File: config.mk
export PLATFORM = asap7
export DESIGN_NAME = uart_tx_frame_gen
export DESIGN_NICKNAME = d
export VERILOG_FILES = /design/src/rtl/uart_tx_frame_gen.sv
export SDC_FILE = /design/constraint.sdc
export NUM_CORES = 1
export LEC_CHECK = 0
export ABC_AREA = 1
export BUFFER_PORTS_ARGS = -buffer_cell BUFx2_ASAP7_75t_R
export CAP_MARGIN = 25
export CORE_ASPECT_RATIO = 2
export CORE_MARGIN = 1
export CORE_UTILIZATION = 47
export CORNER = WC
export DETAILED_ROUTE_END_ITERATION = 8
export GPL_ROUTABILITY_DRIVEN = 0
export PLACE_DENSITY = 0.63
export SYNTH_ARGS = -nofsm -noshare
export SYNTH_HDL_FRONTEND = slang
export SYNTH_SLANG_ARGS = --single-unit
File: constraint.sdc
# times in ps, capacitances in fF
create_clock -name clk -period 960 [get_ports clk]
set_input_delay 0 -clock clk [delete_from_list [all_inputs] [get_ports clk]]
set_output_delay 0 -clock clk [all_outputs]
set_load 3 [all_outputs]
File: src/rtl/uart_tx_frame_gen.sv
// UART frame transmitter with a byte FIFO, programmable divisor/parity/stop
// bits, and per-word parity/framing fault injection.
module uart_tx_frame_gen #(
   parameter int DATA_BITS  = 8,
   parameter int FIFO_DEPTH = 16,
   parameter int DIV_WIDTH  = 16
) (
   input  logic                            clk,
   input  logic                            nreset,
   input  logic [DIV_WIDTH-1:0]            cfg_divisor,
   input  logic [1:0]                      cfg_parity,
   input  logic                            cfg_stop2,
   input  logic                            in_valid,
   output logic                            in_ready,
   input  logic [DATA_BITS-1:0]            in_data,
   input  logic                            in_inject_parity,
   input  logic                            in_inject_framing,
   output logic                            tx,
   output logic                            busy,
   output logic [$clog2(FIFO_DEPTH):0]     fifo_level
);

   localparam int AW = $clog2(FIFO_DEPTH);
   localparam int EW = DATA_BITS + 2;
   localparam int BW = $clog2(DATA_BITS);

   typedef enum logic [2:0] {
      S_IDLE,
      S_START,
      S_DATA,
      S_PARITY,
      S_STOP1,
      S_STOP2
   } state_t;

   logic [EW-1:0]        mem_q [FIFO_DEPTH];
   logic [AW:0]          wr_q, rd_q;
   logic                 full, empty, push, pop;
   logic [EW-1:0]        head;

   state_t               state_q, state_d;
   logic [DIV_WIDTH-1:0] cnt_q, cnt_d;
   logic [DIV_WIDTH-1:0] div_q, div_d;
   logic [BW-1:0]        bit_q, bit_d;
   logic [DATA_BITS-1:0] data_q, data_d;
   logic                 injp_q, injp_d;
   logic                 injf_q, injf_d;
   logic [1:0]           par_q, par_d;
   logic                 stop2_q, stop2_d;
   logic                 tx_q, tx_d;
   logic                 busy_q, busy_d;
   logic                 tick, par_en, frame_end;

   // Full when the wrap bits differ but the index bits match.
   assign full       = (wr_q[AW] != rd_q[AW]) &&
                       (wr_q[AW-1:0] == rd_q[AW-1:0]);
   assign empty      = (wr_q == rd_q);
   assign push       = in_valid & ~full;
   assign head       = mem_q[rd_q[AW-1:0]];
   assign in_ready   = ~full;
   assign fifo_level = wr_q - rd_q;
   assign tx         = tx_q;
   assign busy       = busy_q;

   assign tick   = (cnt_q == div_q);
   assign par_en = par_q[0] ^ par_q[1];

   always_ff @(posedge clk) begin
      if (push) begin
         mem_q[wr_q[AW-1:0]] <= {in_inject_framing, in_inject_parity, in_data};
      end
   end

   always_ff @(posedge clk or negedge nreset) begin
      if (!nreset) begin
         wr_q <= '0;
         rd_q <= '0;
      end else begin
         if (push) wr_q <= wr_q + (AW+1)'(1);
         if (pop)  rd_q <= rd_q + (AW+1)'(1);
      end
   end

   always_ff @(posedge clk or negedge nreset) begin
      if (!nreset) begin
         state_q <= S_IDLE;
         cnt_q   <= '0;
         div_q   <= '0;
         bit_q   <= '0;
         data_q  <= '0;
         injp_q  <= 1'b0;
         injf_q  <= 1'b0;
         par_q   <= 2'b00;
         stop2_q <= 1'b0;
         tx_q    <= 1'b1;
         busy_q  <= 1'b0;
      end else begin
         state_q <= state_d;
         cnt_q   <= cnt_d;
         div_q   <= div_d;
         bit_q   <= bit_d;
         data_q  <= data_d;
         injp_q  <= injp_d;
         injf_q  <= injf_d;
         par_q   <= par_d;
         stop2_q <= stop2_d;
         tx_q    <= tx_d;
         busy_q  <= busy_d;
      end
   end

   always_comb begin
      state_d   = state_q;
      cnt_d     = cnt_q;
      div_d     = div_q;
      bit_d     = bit_q;
      data_d    = data_q;
      injp_d    = injp_q;
      injf_d    = injf_q;
      par_d     = par_q;
      stop2_d   = stop2_q;
      pop       = 1'b0;
      frame_end = 1'b0;

      if (state_q != S_IDLE) begin
         cnt_d = tick ? '0 : cnt_q + DIV_WIDTH'(1);
      end

      unique case (state_q)
         S_IDLE: begin
            pop = ~empty;
         end
         S_START: begin
            if (tick) begin
               state_d = S_DATA;
               bit_d   = '0;
            end
         end
         S_DATA: begin
            if (tick) begin
               if (bit_q == BW'(DATA_BITS - 1)) begin
                  state_d = par_en ? S_PARITY : S_STOP1;
               end else begin
                  bit_d = bit_q + BW'(1);
               end
            end
         end
         S_PARITY: begin
            if (tick) state_d = S_STOP1;
         end
         S_STOP1: begin
            if (tick) begin
               if (stop2_q) state_d = S_STOP2;
               else         frame_end = 1'b1;
            end
         end
         S_STOP2: begin
            if (tick) frame_end = 1'b1;
         end
         default: state_d = S_IDLE;
      endcase

      if (frame_end) begin
         state_d = S_IDLE;
         pop     = ~empty;
      end

      // Frame start: config is sampled only here.
      if (pop) begin
         state_d                  = S_START;
         cnt_d                    = '0;
         {injf_d, injp_d, data_d} = head;
         div_d                    = cfg_divisor;
         par_d                    = cfg_parity;
         stop2_d                  = cfg_stop2;
      end
   end

   // Line level is computed from next state so tx is a pure register.
   always_comb begin
      tx_d   = 1'b1;
      busy_d = (state_d != S_IDLE);
      unique case (state_d)
         S_IDLE:   tx_d = 1'b1;
         S_START:  tx_d = 1'b0;
         S_DATA:   tx_d = data_d[bit_d];
         S_PARITY: tx_d = ((par_d == 2'b10) ? ~(^data_d) : ^data_d) ^ injp_d;
         S_STOP1:  tx_d = ~injf_d;
         S_STOP2:  tx_d = 1'b1;
         default:  tx_d = 1'b1;
      endcase
   end

endmodule
# Yosys cells after proc, flatten, opt, wreduce, memory -nomap -nowiden
# Memories as Yosys holds them, arrays and structs flattened.
# Index checks and enable logic that the tools add are counted.
# op_classes
n_eq_ne,15
n_reduce_logical,7
muxes,33
order_cmp,1
bitwise_logic,7
addsub,5
# ops
operator,n
$mux 16,3
$mux 3,12
$add 16x1->16 const B,1
$eq 16x16->1,1
$pmux 3 s5,1
$eq 3x2->1 const B,4
$eq 3x3->1 const B,4
$mux 1,11
$add 5x1->5 const B,2
$mux 8,1
$reduce_xor 8->1,1
$eq 3x1->1 const B,2
$pmux 3 s2,1
$reduce_bool 3->1,2
$eq 5x5->1,1
$sub 5x5->5,1
$eq 4x4->1,1
$lt 3x4->1 const B,1
$not 1->1,4
$pmux 1 s4,1
$add 3x1->3 const B,1
$bmux 1 s3,1
$logic_not 3->1,1
$eq 2x2->1 const B,1
other kinds (8),9
# word_totals
memories,1
inputBits,32
regBits,63
word_cells,82
output_inout_bits,8
ram_bits,160
# mem_list
memory,words,word_bits,rd,rd_clocked_by_memory_dff,wr,line,source
mem_q,16,10,1,0,1,36,logic [EW-1:0] mem_q [FIFO_DEPTH];

# Depth between registers and ports, before layout
# Gate-level depths: netlist of the first run.
# logic_depth
ltp_word,10
mapped_depth,17
ltp_nobuf,15

# Worst setup path before layout of the first run
# No wires, ideal clock.
# synth_path
kind,register to register
startpoint,register cnt_q[1]
endpoint,register tx_q (netlist: tx)
path_buffers,1
arrival_ps,631.5
setup_time_ps,36.3
path_slack_ps,292.2
stages_incl_launch_ff,16
required_ps,923.7
path_cell_list,DFFASRHQNx1 XNOR2x2 NAND2x1 NOR2x1 NAND2x2 NOR2x2 AOI21x1 NOR2x2 BUFx6f NAND2x2 AND2x4 NAND2x1 XOR2x2 XOR2x2 XOR2x1 OAI21x1
# synth_via
elab_chain_cells,10
# synth_lines
item,line,source
"start, declared",42,"logic [DIV_WIDTH-1:0] cnt_q, cnt_d;"
"start signal, assigned",99,cnt_q <= cnt_d;
$eq 16x16->1 (*),65,assign tick = (cnt_q == div_q);
"$mux 1, on equally long branches","158, 152",
$pmux 1 s2,129,unique case (state_q)
$mux 1,163,if (frame_end) begin
$mux 8,169,if (pop) begin
$reduce_xor 8->1,187,S_PARITY: tx_d = ((par_d == 2'b10) ? ~(^data_d) : ^data_d) ^ injp_d;
$not 1->1,187,
$mux 1,187,
$xor 1x1->1,187,
$pmux 1 s4 (*),183,unique case (state_d)
named net tx_d,50,"logic tx_q, tx_d;"
"end signal, assigned",107,tx_q <= tx_d;
"end, declared",50,
# Mark *: on every way through the listed nets, which the timed path passes. The rest lies on a longest branch. The select of a mux whose other input is x is not followed.
# A chain may end at the register's enable or synchronous reset.

# Worst setup path after layout of the first run
# layout_path
startpoint,register wr_q[1]
endpoint,register div_q[2]
# layout_via
elab_chain_cells,4
# layout_lines
item,line,source
"start, declared",37,"logic [AW:0] wr_q, rd_q;"
"start signal, assigned",79,if (push) wr_q <= wr_q + (AW+1)'(1);
$eq 5x5->1 (*),57,assign empty = (wr_q == rd_q);
$not 1->1 (*),"131, 165",
$mux 1,129,
$mux 1 (*),163,
"end signal, assigned",100,div_q <= div_d;
"end, declared",43,"logic [DIV_WIDTH-1:0] div_q, div_d;"
# Mark *: on every way between the ends. The rest lies on a longest branch, timed or not.

==> results of run 1 <==
[layout make-up]
type                       instances  area [µm²]  share of cell area
clock buffer                      19        4.45              0.0234
clock inverter                     2       0.671             0.00353
inverter                          86        3.88              0.0204
multi-input combinational        883        88.6               0.466
sequential                       223        70.5               0.371
tap                              198        5.77              0.0304
tie                               63        2.76              0.0145
timing repair buffer             178        13.3              0.0699
[cell families (layout without fill, tap and decap cells)]
kind of cell / after synthesis / in the layout / synth area share
and+or+nand+nor: 421 / 421 / 0.226
buffers and inverters: 172 / 285 / 0.0609
AOI/OAI and AO/OA: 403 / 403 / 0.239
other: 1 / 63 / 0.000258
xor gates and xnor gates: 56 / 56 / 0.0539
adders and majority gates: 3 / 3 / 0.00361
DFF: 223 / 223 / 0.416
[worst paths after layout]
check                                    to  slack, ps  cells past startpoint
min in group clk                mem_q[7][0]          4                      4
worst min-delay path              data_q[1]          3                      5
worst min register to register       injf_q        105                      3
max in group asynchronous                tx        880                      6
worst max register to register     div_q[2]        205                      9
worst max-delay path               div_q[2]        205                      9
[repair_timing]
action / in CTS / in global routing
setup buffers: 0 / 0
hold buffers: 103 / 5
hold endpoints to repair: 221 / 9
[worst max-delay path: stages, from the launching register on]
cell         delay (ps)
DFFASRHQNx1         160
XOR2x2               82
NOR3x1               30
NAND2x2              69
INVx2                75
NOR2x2               52
BUFx2               138
NOR2x1               46
AO21x1               41
BUFx2                30
[power by group]
group          switching (mW)  leakage (nW)  internal [mW]  total [mW]
logic                   0.137          1300          0.173       0.312
registers              0.0735           647          0.369       0.443
clock network          0.0743          97.1         0.0756       0.150
[metrics by stage]
step	worst slack [ps]	cells	hold slack (ps)	area (µm²)	total power, mW
6_report	205	1652	2.60	190	0.905
5_1_grt	179	1652	1.59	190	0.936
4_1_cts	204	1647	0.0731	190	0.909
3_5_place_dp	205	1523	36.5	177	0.754
3_3_place_gp	205	1523	37.2	177	0.752
2_1_floorplan	292	1341	-42.8	172	0.721
[placed cells by master (no fill, tap or decap), types with 48 or more instances in the layout]
master	n
INVx1	81
DFFHQNx1	160
OAI21x1	65
BUFx2	170
DFFASRHQNx1	63
TIEHIx1	63
NOR2x1	264
AOI21x1	48
AO21x1	234
NAND2x1	65
[layer usage]
metal	track usage	vias up	share of wire
M5	0.0182	0	0.019
M4	0.00968	43	0.042
M7	0	-	0
M1	-	4416	-
M3	0.245	314	0.60
M2	0.182	6056	0.34
M6	0	0	0
[state kept, by name, summed over array words and instances, names as in the netlist]
| signal | count |
|---|---|
| injp_q | 1 |
| par_q | 2 |
| busy | 1 |
| bit_q | 3 |
| wr_q | 5 |
| mem_q | 160 |
| tx | 1 |
| div_q | 16 |
| data_q | 8 |
| state_q | 3 |
| cnt_q | 16 |
| rd_q | 5 |
| stop2_q | 1 |
| injf_q | 1 |
==> metrics.csv, run 1 <==
stage,metric,value,unit
outcome,status,"finished, final reports clean",
setup_path,Critical Path AT,857,ps
drt,initial DRC count,156,
yosys,synthesized flop and latch total,223,
sta,"Min Clock Period, post-route",755,ps
yosys,Synth top cells by count,"NOR2x1, AO21x1, DFFHQNx1",
cells_and_area,layout cell share with drive strength beyond 1,0.221,
global_routing,largest net degree at the start of global routing,49,
global_routing,Tot GR Track Use,0.0957,
clock_network,"Clk Latency, worst-skew pair",115,ps
yosys,syn_area_per_cell,0.133,µm²
yosys,sequential share of the synthesized area,0.416,
setup_path,FF-to-FF Start,wr_q[1],
setup_path,crit-path max FO,34,
clock_network,Sink Count,223,
sta,Final Hold Fails,0,
drt,vias per cell,6.56,
sta,fin. max-slew vios,0,
setup_path,Setup CP Type,reg2reg,
cells_and_area,P&R area growth vs syn,12.1,%
sta,Setup Skew,10.6,ps
yosys,library cells used by synthesis,40,
drt,wire length on M2,1.20,mm
yosys,"count leader, synth",NOR2x1,
drt,WL per Instance,2.13,µm
cells_and_area,Fill cells,1952,
placement,hpwl dp,2.46,mm
setup_path,critical path startpoint,wr_q[1],
sta,fmax,1320,MHz
placement,IO buf count,39,
floorplanning,I/O Pins,40,
floorplanning,FP Rows,99,
power,pwr dens,4760,mW/mm²
job,Max-Cap Viols,0,
yosys,main flop type after synthesis,DFFHQNx1,
clock_network,root buffer cell,BUFx8,
drt,M3 Wirelength,2.11,mm
clock_network,htree depth,1,
cells_and_area,nets@finish,1483,
drt,post-route ant nets,0,
floorplanning,Initial Utilization,0.474,
setup_path,worst path required time,1062,ps
drt,DRT Pass-1 Iters,4,
clock_network,CTS tree,built,
global_routing,grt total ovfl,0,
floorplanning,total core area,358,µm²
drt,WL M4,148,µm
power,VDD IR max,0.00170,V
sta,Final Cycle Share,0.786,
worst_hold_path,Worst Hold Class,in2async,
sta,Setup TNS,0,ps
global_routing,first-pass GRT wire length,5.45,mm
setup_path,Setup crit start kind,flip-flop,
yosys,Yosys Warn Count,1,
yosys,Synth area leader,DFFHQNx1,
clock_network,Clock Path Buffers,3,
drt,WL final,3.53,mm
floorplanning,Die W,15.4,µm
drt,DRC viols,0,
yosys,largest cells by area after synthesis,"DFFHQNx1, DFFASRHQNx1, NOR2x1",
sta,RSZ-0062 raised after global routing,false,
sta,Tightest Pin Transition,250,ps
drt,vias,10800,
cells_and_area,antenna fix cells,0,
setup_path,endpoint class of the critical path,flip-flop,
yosys,Synth top area share,0.275,
global_routing,number of global-route vias before repair,10300,
floorplanning,Die Height,28.9,µm
clock_network,clk slew on worst S/H paths,26,ps
clock_network,cts bufs inserted,13,
floorplanning,die footprint,445,µm²
cells_and_area,final core occ,0.531,
power,Leak Pwr,2040,nW
yosys,Mapped Area,170,µm²
yosys,Async SR Flop Fraction,0.283,
yosys,Syn Inst Count,1279,
sta,# setup viols final,0,
sta,Slew HR,0.218,
(Power assumes the default switching activity.)
==> run 2: changes to the inputs <==
--- a/config.mk
+++ b/config.mk
@@ -14,7 +14,7 @@
 export CORNER = WC
 export DETAILED_ROUTE_END_ITERATION = 8
 export GPL_ROUTABILITY_DRIVEN = 0
-export PLACE_DENSITY = 0.63
+export PLACE_DENSITY = 0.66
 export SYNTH_ARGS = -nofsm -noshare
 export SYNTH_HDL_FRONTEND = slang
 export SYNTH_SLANG_ARGS = --single-unit
==> constraint.sdc (replaced) <==
# times in ps, capacitances in fF
create_clock -name clk -period 675 [get_ports clk]
set_input_delay 0 -clock clk [delete_from_list [all_inputs] [get_ports clk]]
set_output_delay 0 -clock clk [all_outputs]
set_load 3 [all_outputs]
==> run 2 against run 1 <==
- global-route usage fell by 0.078 points
- wire length decreased by 0.74%
- via count rose by 1.4%
- clock power up 49%
- critical path depth up 5
==> metrics.csv, run 2 (synthesized netlist as in run 1, its figures left out) <==
stage,metric,value,unit,change
clock_network,clk slew on worst S/H paths,26,ps,about the same
power,pwr dens,6720,mW/mm²,+41%
setup_path,endpoint class of the critical path,flip-flop,,
power,Sw Ratio,0.313,,-0.00206
drt,post-route ant nets,0,,unchanged
power,combinational share of power,0.353,,+0.009
placement,hpwl dp,2.53,mm,+3.1%
sta,WHS,3.47,ps,+0.873 ps
sta,RSZ-0062 raised after global routing,false,,
cells_and_area,max FFs per register,160,,unchanged
clock_network,Sink Count,223,,unchanged
setup_path,Setup crit start kind,flip-flop,,
drt,WL final,3.50,mm,-0.74%
clock_network,cts bufs inserted,13,,unchanged
clock_network,root buffer cell,BUFx8,,
power,P_int,0.895,mW,+45%
floorplanning,die footprint,445,µm²,unchanged
sta,"Min Clock Period, post-route",650,ps,-105 ps
floorplanning,Die Height,28.9,µm,unchanged
floorplanning,FP Rows,99,,unchanged
drt,DRT Pass-1 Iters,4,,unchanged
clock_network,Clock Path Buffers,3,,unchanged
sta,Setup TNS,0,ps,unchanged
global_routing,first-pass GRT wire length,5.45,mm,about the same
sta,# setup viols final,0,,unchanged
global_routing,grt total ovfl,0,,unchanged
power,clock share of power,0.172,,+0.006
cells_and_area,most frequent cells in the layout,"NOR2x1, AO21x1, BUFx2",,
sta,Setup Skew,11.1,ps,+0.476 ps
worst_hold_path,Worst Hold Class,in2async,,
power,VDD IR max,0.00236,V,+39%
cells_and_area,"commonest non-fill, non-tap cell in the layout",NOR2x1,,
floorplanning,Initial Utilization,0.474,,unchanged
setup_path,Setup CP Type,reg2reg,,
drt,vias,11000,,+1.4%
setup_path,FF-to-FF Start,div_q[2],,
clock_network,CTS tree,built,,
power,Sequential Power Share,0.476,,-0.014
power,switching power,0.409,mW,+43%
power,Leak Pwr,2180,nW,+6.6%
sta,Tightest Pin Transition,239,ps,-11.7 ps
placement,IO buf count,39,,unchanged
setup_path,CP max stage delay,114,ps,-45 ps
floorplanning,Die W,15.4,µm,unchanged
setup_path,Most common cell on crit path,XOR2x2,,
global_routing,number of global-route vias before repair,10600,,+3.3%
clock_network,"Clk Latency, worst-skew pair",115,ps,about the same
cells_and_area,layout cell share with drive strength beyond 1,0.245,,+0.0239
global_routing,Tot GR Track Use,0.0950,,-0.000784
setup_path,CP top delay family,XOR/XNOR gates,,
setup_path,worst path required time,758,ps,-304 ps
clock_network,htree depth,1,,unchanged
sta,Final Hold Fails,0,,unchanged
setup_path,Critical Path AT,733,ps,-123 ps
floorplanning,total core area,358,µm²,unchanged
sta,fin. max-slew vios,0,,unchanged
setup_path,Worst path slowest cell,DFFASRHQNx1,,
outcome,status,"finished, final reports clean",,
cells_and_area,antenna fix cells,0,,unchanged
cells_and_area,P&R area growth vs syn,14.7,%,
drt,DRC viols,0,,unchanged
global_routing,largest net degree at the start of global routing,42,,-14%
drt,vias per cell,6.46,,-1.4%
setup_path,crit-path max FO,10,,-71%
sta,Slew HR,0.254,,+0.0364
job,Max-Cap Viols,0,,unchanged
setup_path,"Cell Chain, Critical Path","XOR2x2, NOR2x1, NAND2x1, NOR2x1, NAND2x2, OAI21x1, BUFx3, AO21x1, NAND2x1, INVx1, XOR2x2, XOR2x2, XOR2x1, OAI21x1",,
setup_path,critical path startpoint,div_q[2],,
floorplanning,I/O Pins,40,,unchanged
setup_path,CP bufs+invs,2,,-1
cells_and_area,nets@finish,1529,,+3.1%
sta,fmax,1540,MHz,+16%
drt,initial DRC count,178,,+14%
drt,WL per Instance,2.06,µm,-3.4%
sta,Final Cycle Share,0.963,,+0.177
## run 2: routing by layer
layer | wire length [µm] | track usage
M5 | 97 | 0.0233
M7 | 0 | 0
M2 | 1140 | 0.169
M4 | 136 | 0.00907
M6 | 0 | 0
M3 | 2130 | 0.248
## run 2: power by group through the flow
stage / combinational [mW] / clock (mW) / sequential (mW)
after floorplan: 0.399 / 0 / 0.625
after global placement: 0.446 / 0 / 0.631
after detailed placement: 0.449 / 0 / 0.632
after CTS: 0.460 / 0.227 / 0.623
after global routing: 0.485 / 0.235 / 0.629
final: 0.461 / 0.224 / 0.621
## run 2: worst reg2reg max path, delay by kind of cell, from the launching register on
family,cells,stage delay [ps]
xor gates and xnor gates,4,198
and+or+nand+nor,5,139
DFF,1,114
AOI/OAI and AO/OA,3,93
buffers and inverters,2,78
## run 2: cell type report
cell class                      count  area (µm²)
Clock buffer                       19        4.81
Clock inverter                      2       0.452
Fill cell                        1900         164
Inverter                           86        3.88
Multi-Input combinational cell    883        88.6
Sequential cell                   223        70.5
Tap cell                          198        5.77
Tie cell                           63        2.76
Timing Repair Buffer              224        17.6
## run 2: what timing repair did
action,in CTS,in global routing
endpoints found under the hold margin,222,0
hold buffers,102,0
endpoints found under the setup margin,0,1
setup buffers,0,15
## run 2: through the flow
stage               std cells  utilization  worst slack [ps]  area [µm²]  power, mW
CTS                      1683        0.539              3.66         193       1.31
detailed placement       1560        0.504              9.19         180       1.08
floorplan                1341            -              7.17         172       1.02
finish                   1698        0.543              25.0         194       1.31
global placement         1560        0.504              19.8         180       1.08
global route             1698        0.543             0.920         194       1.35
## run 2: path summary, 6_finish.rpt
check | endpoint | slack [ps] | cells after the start
worst max-delay path | tx | 25 | 14
worst min-delay path | cnt_q[10] | 3 | 5
worst max register to register | tx | 25 | 14
worst min register to register | injf_q | 100 | 3
max in group asynchronous | tx | 586 | 6
min in group clk | mem_q[9][1] | 4 | 4
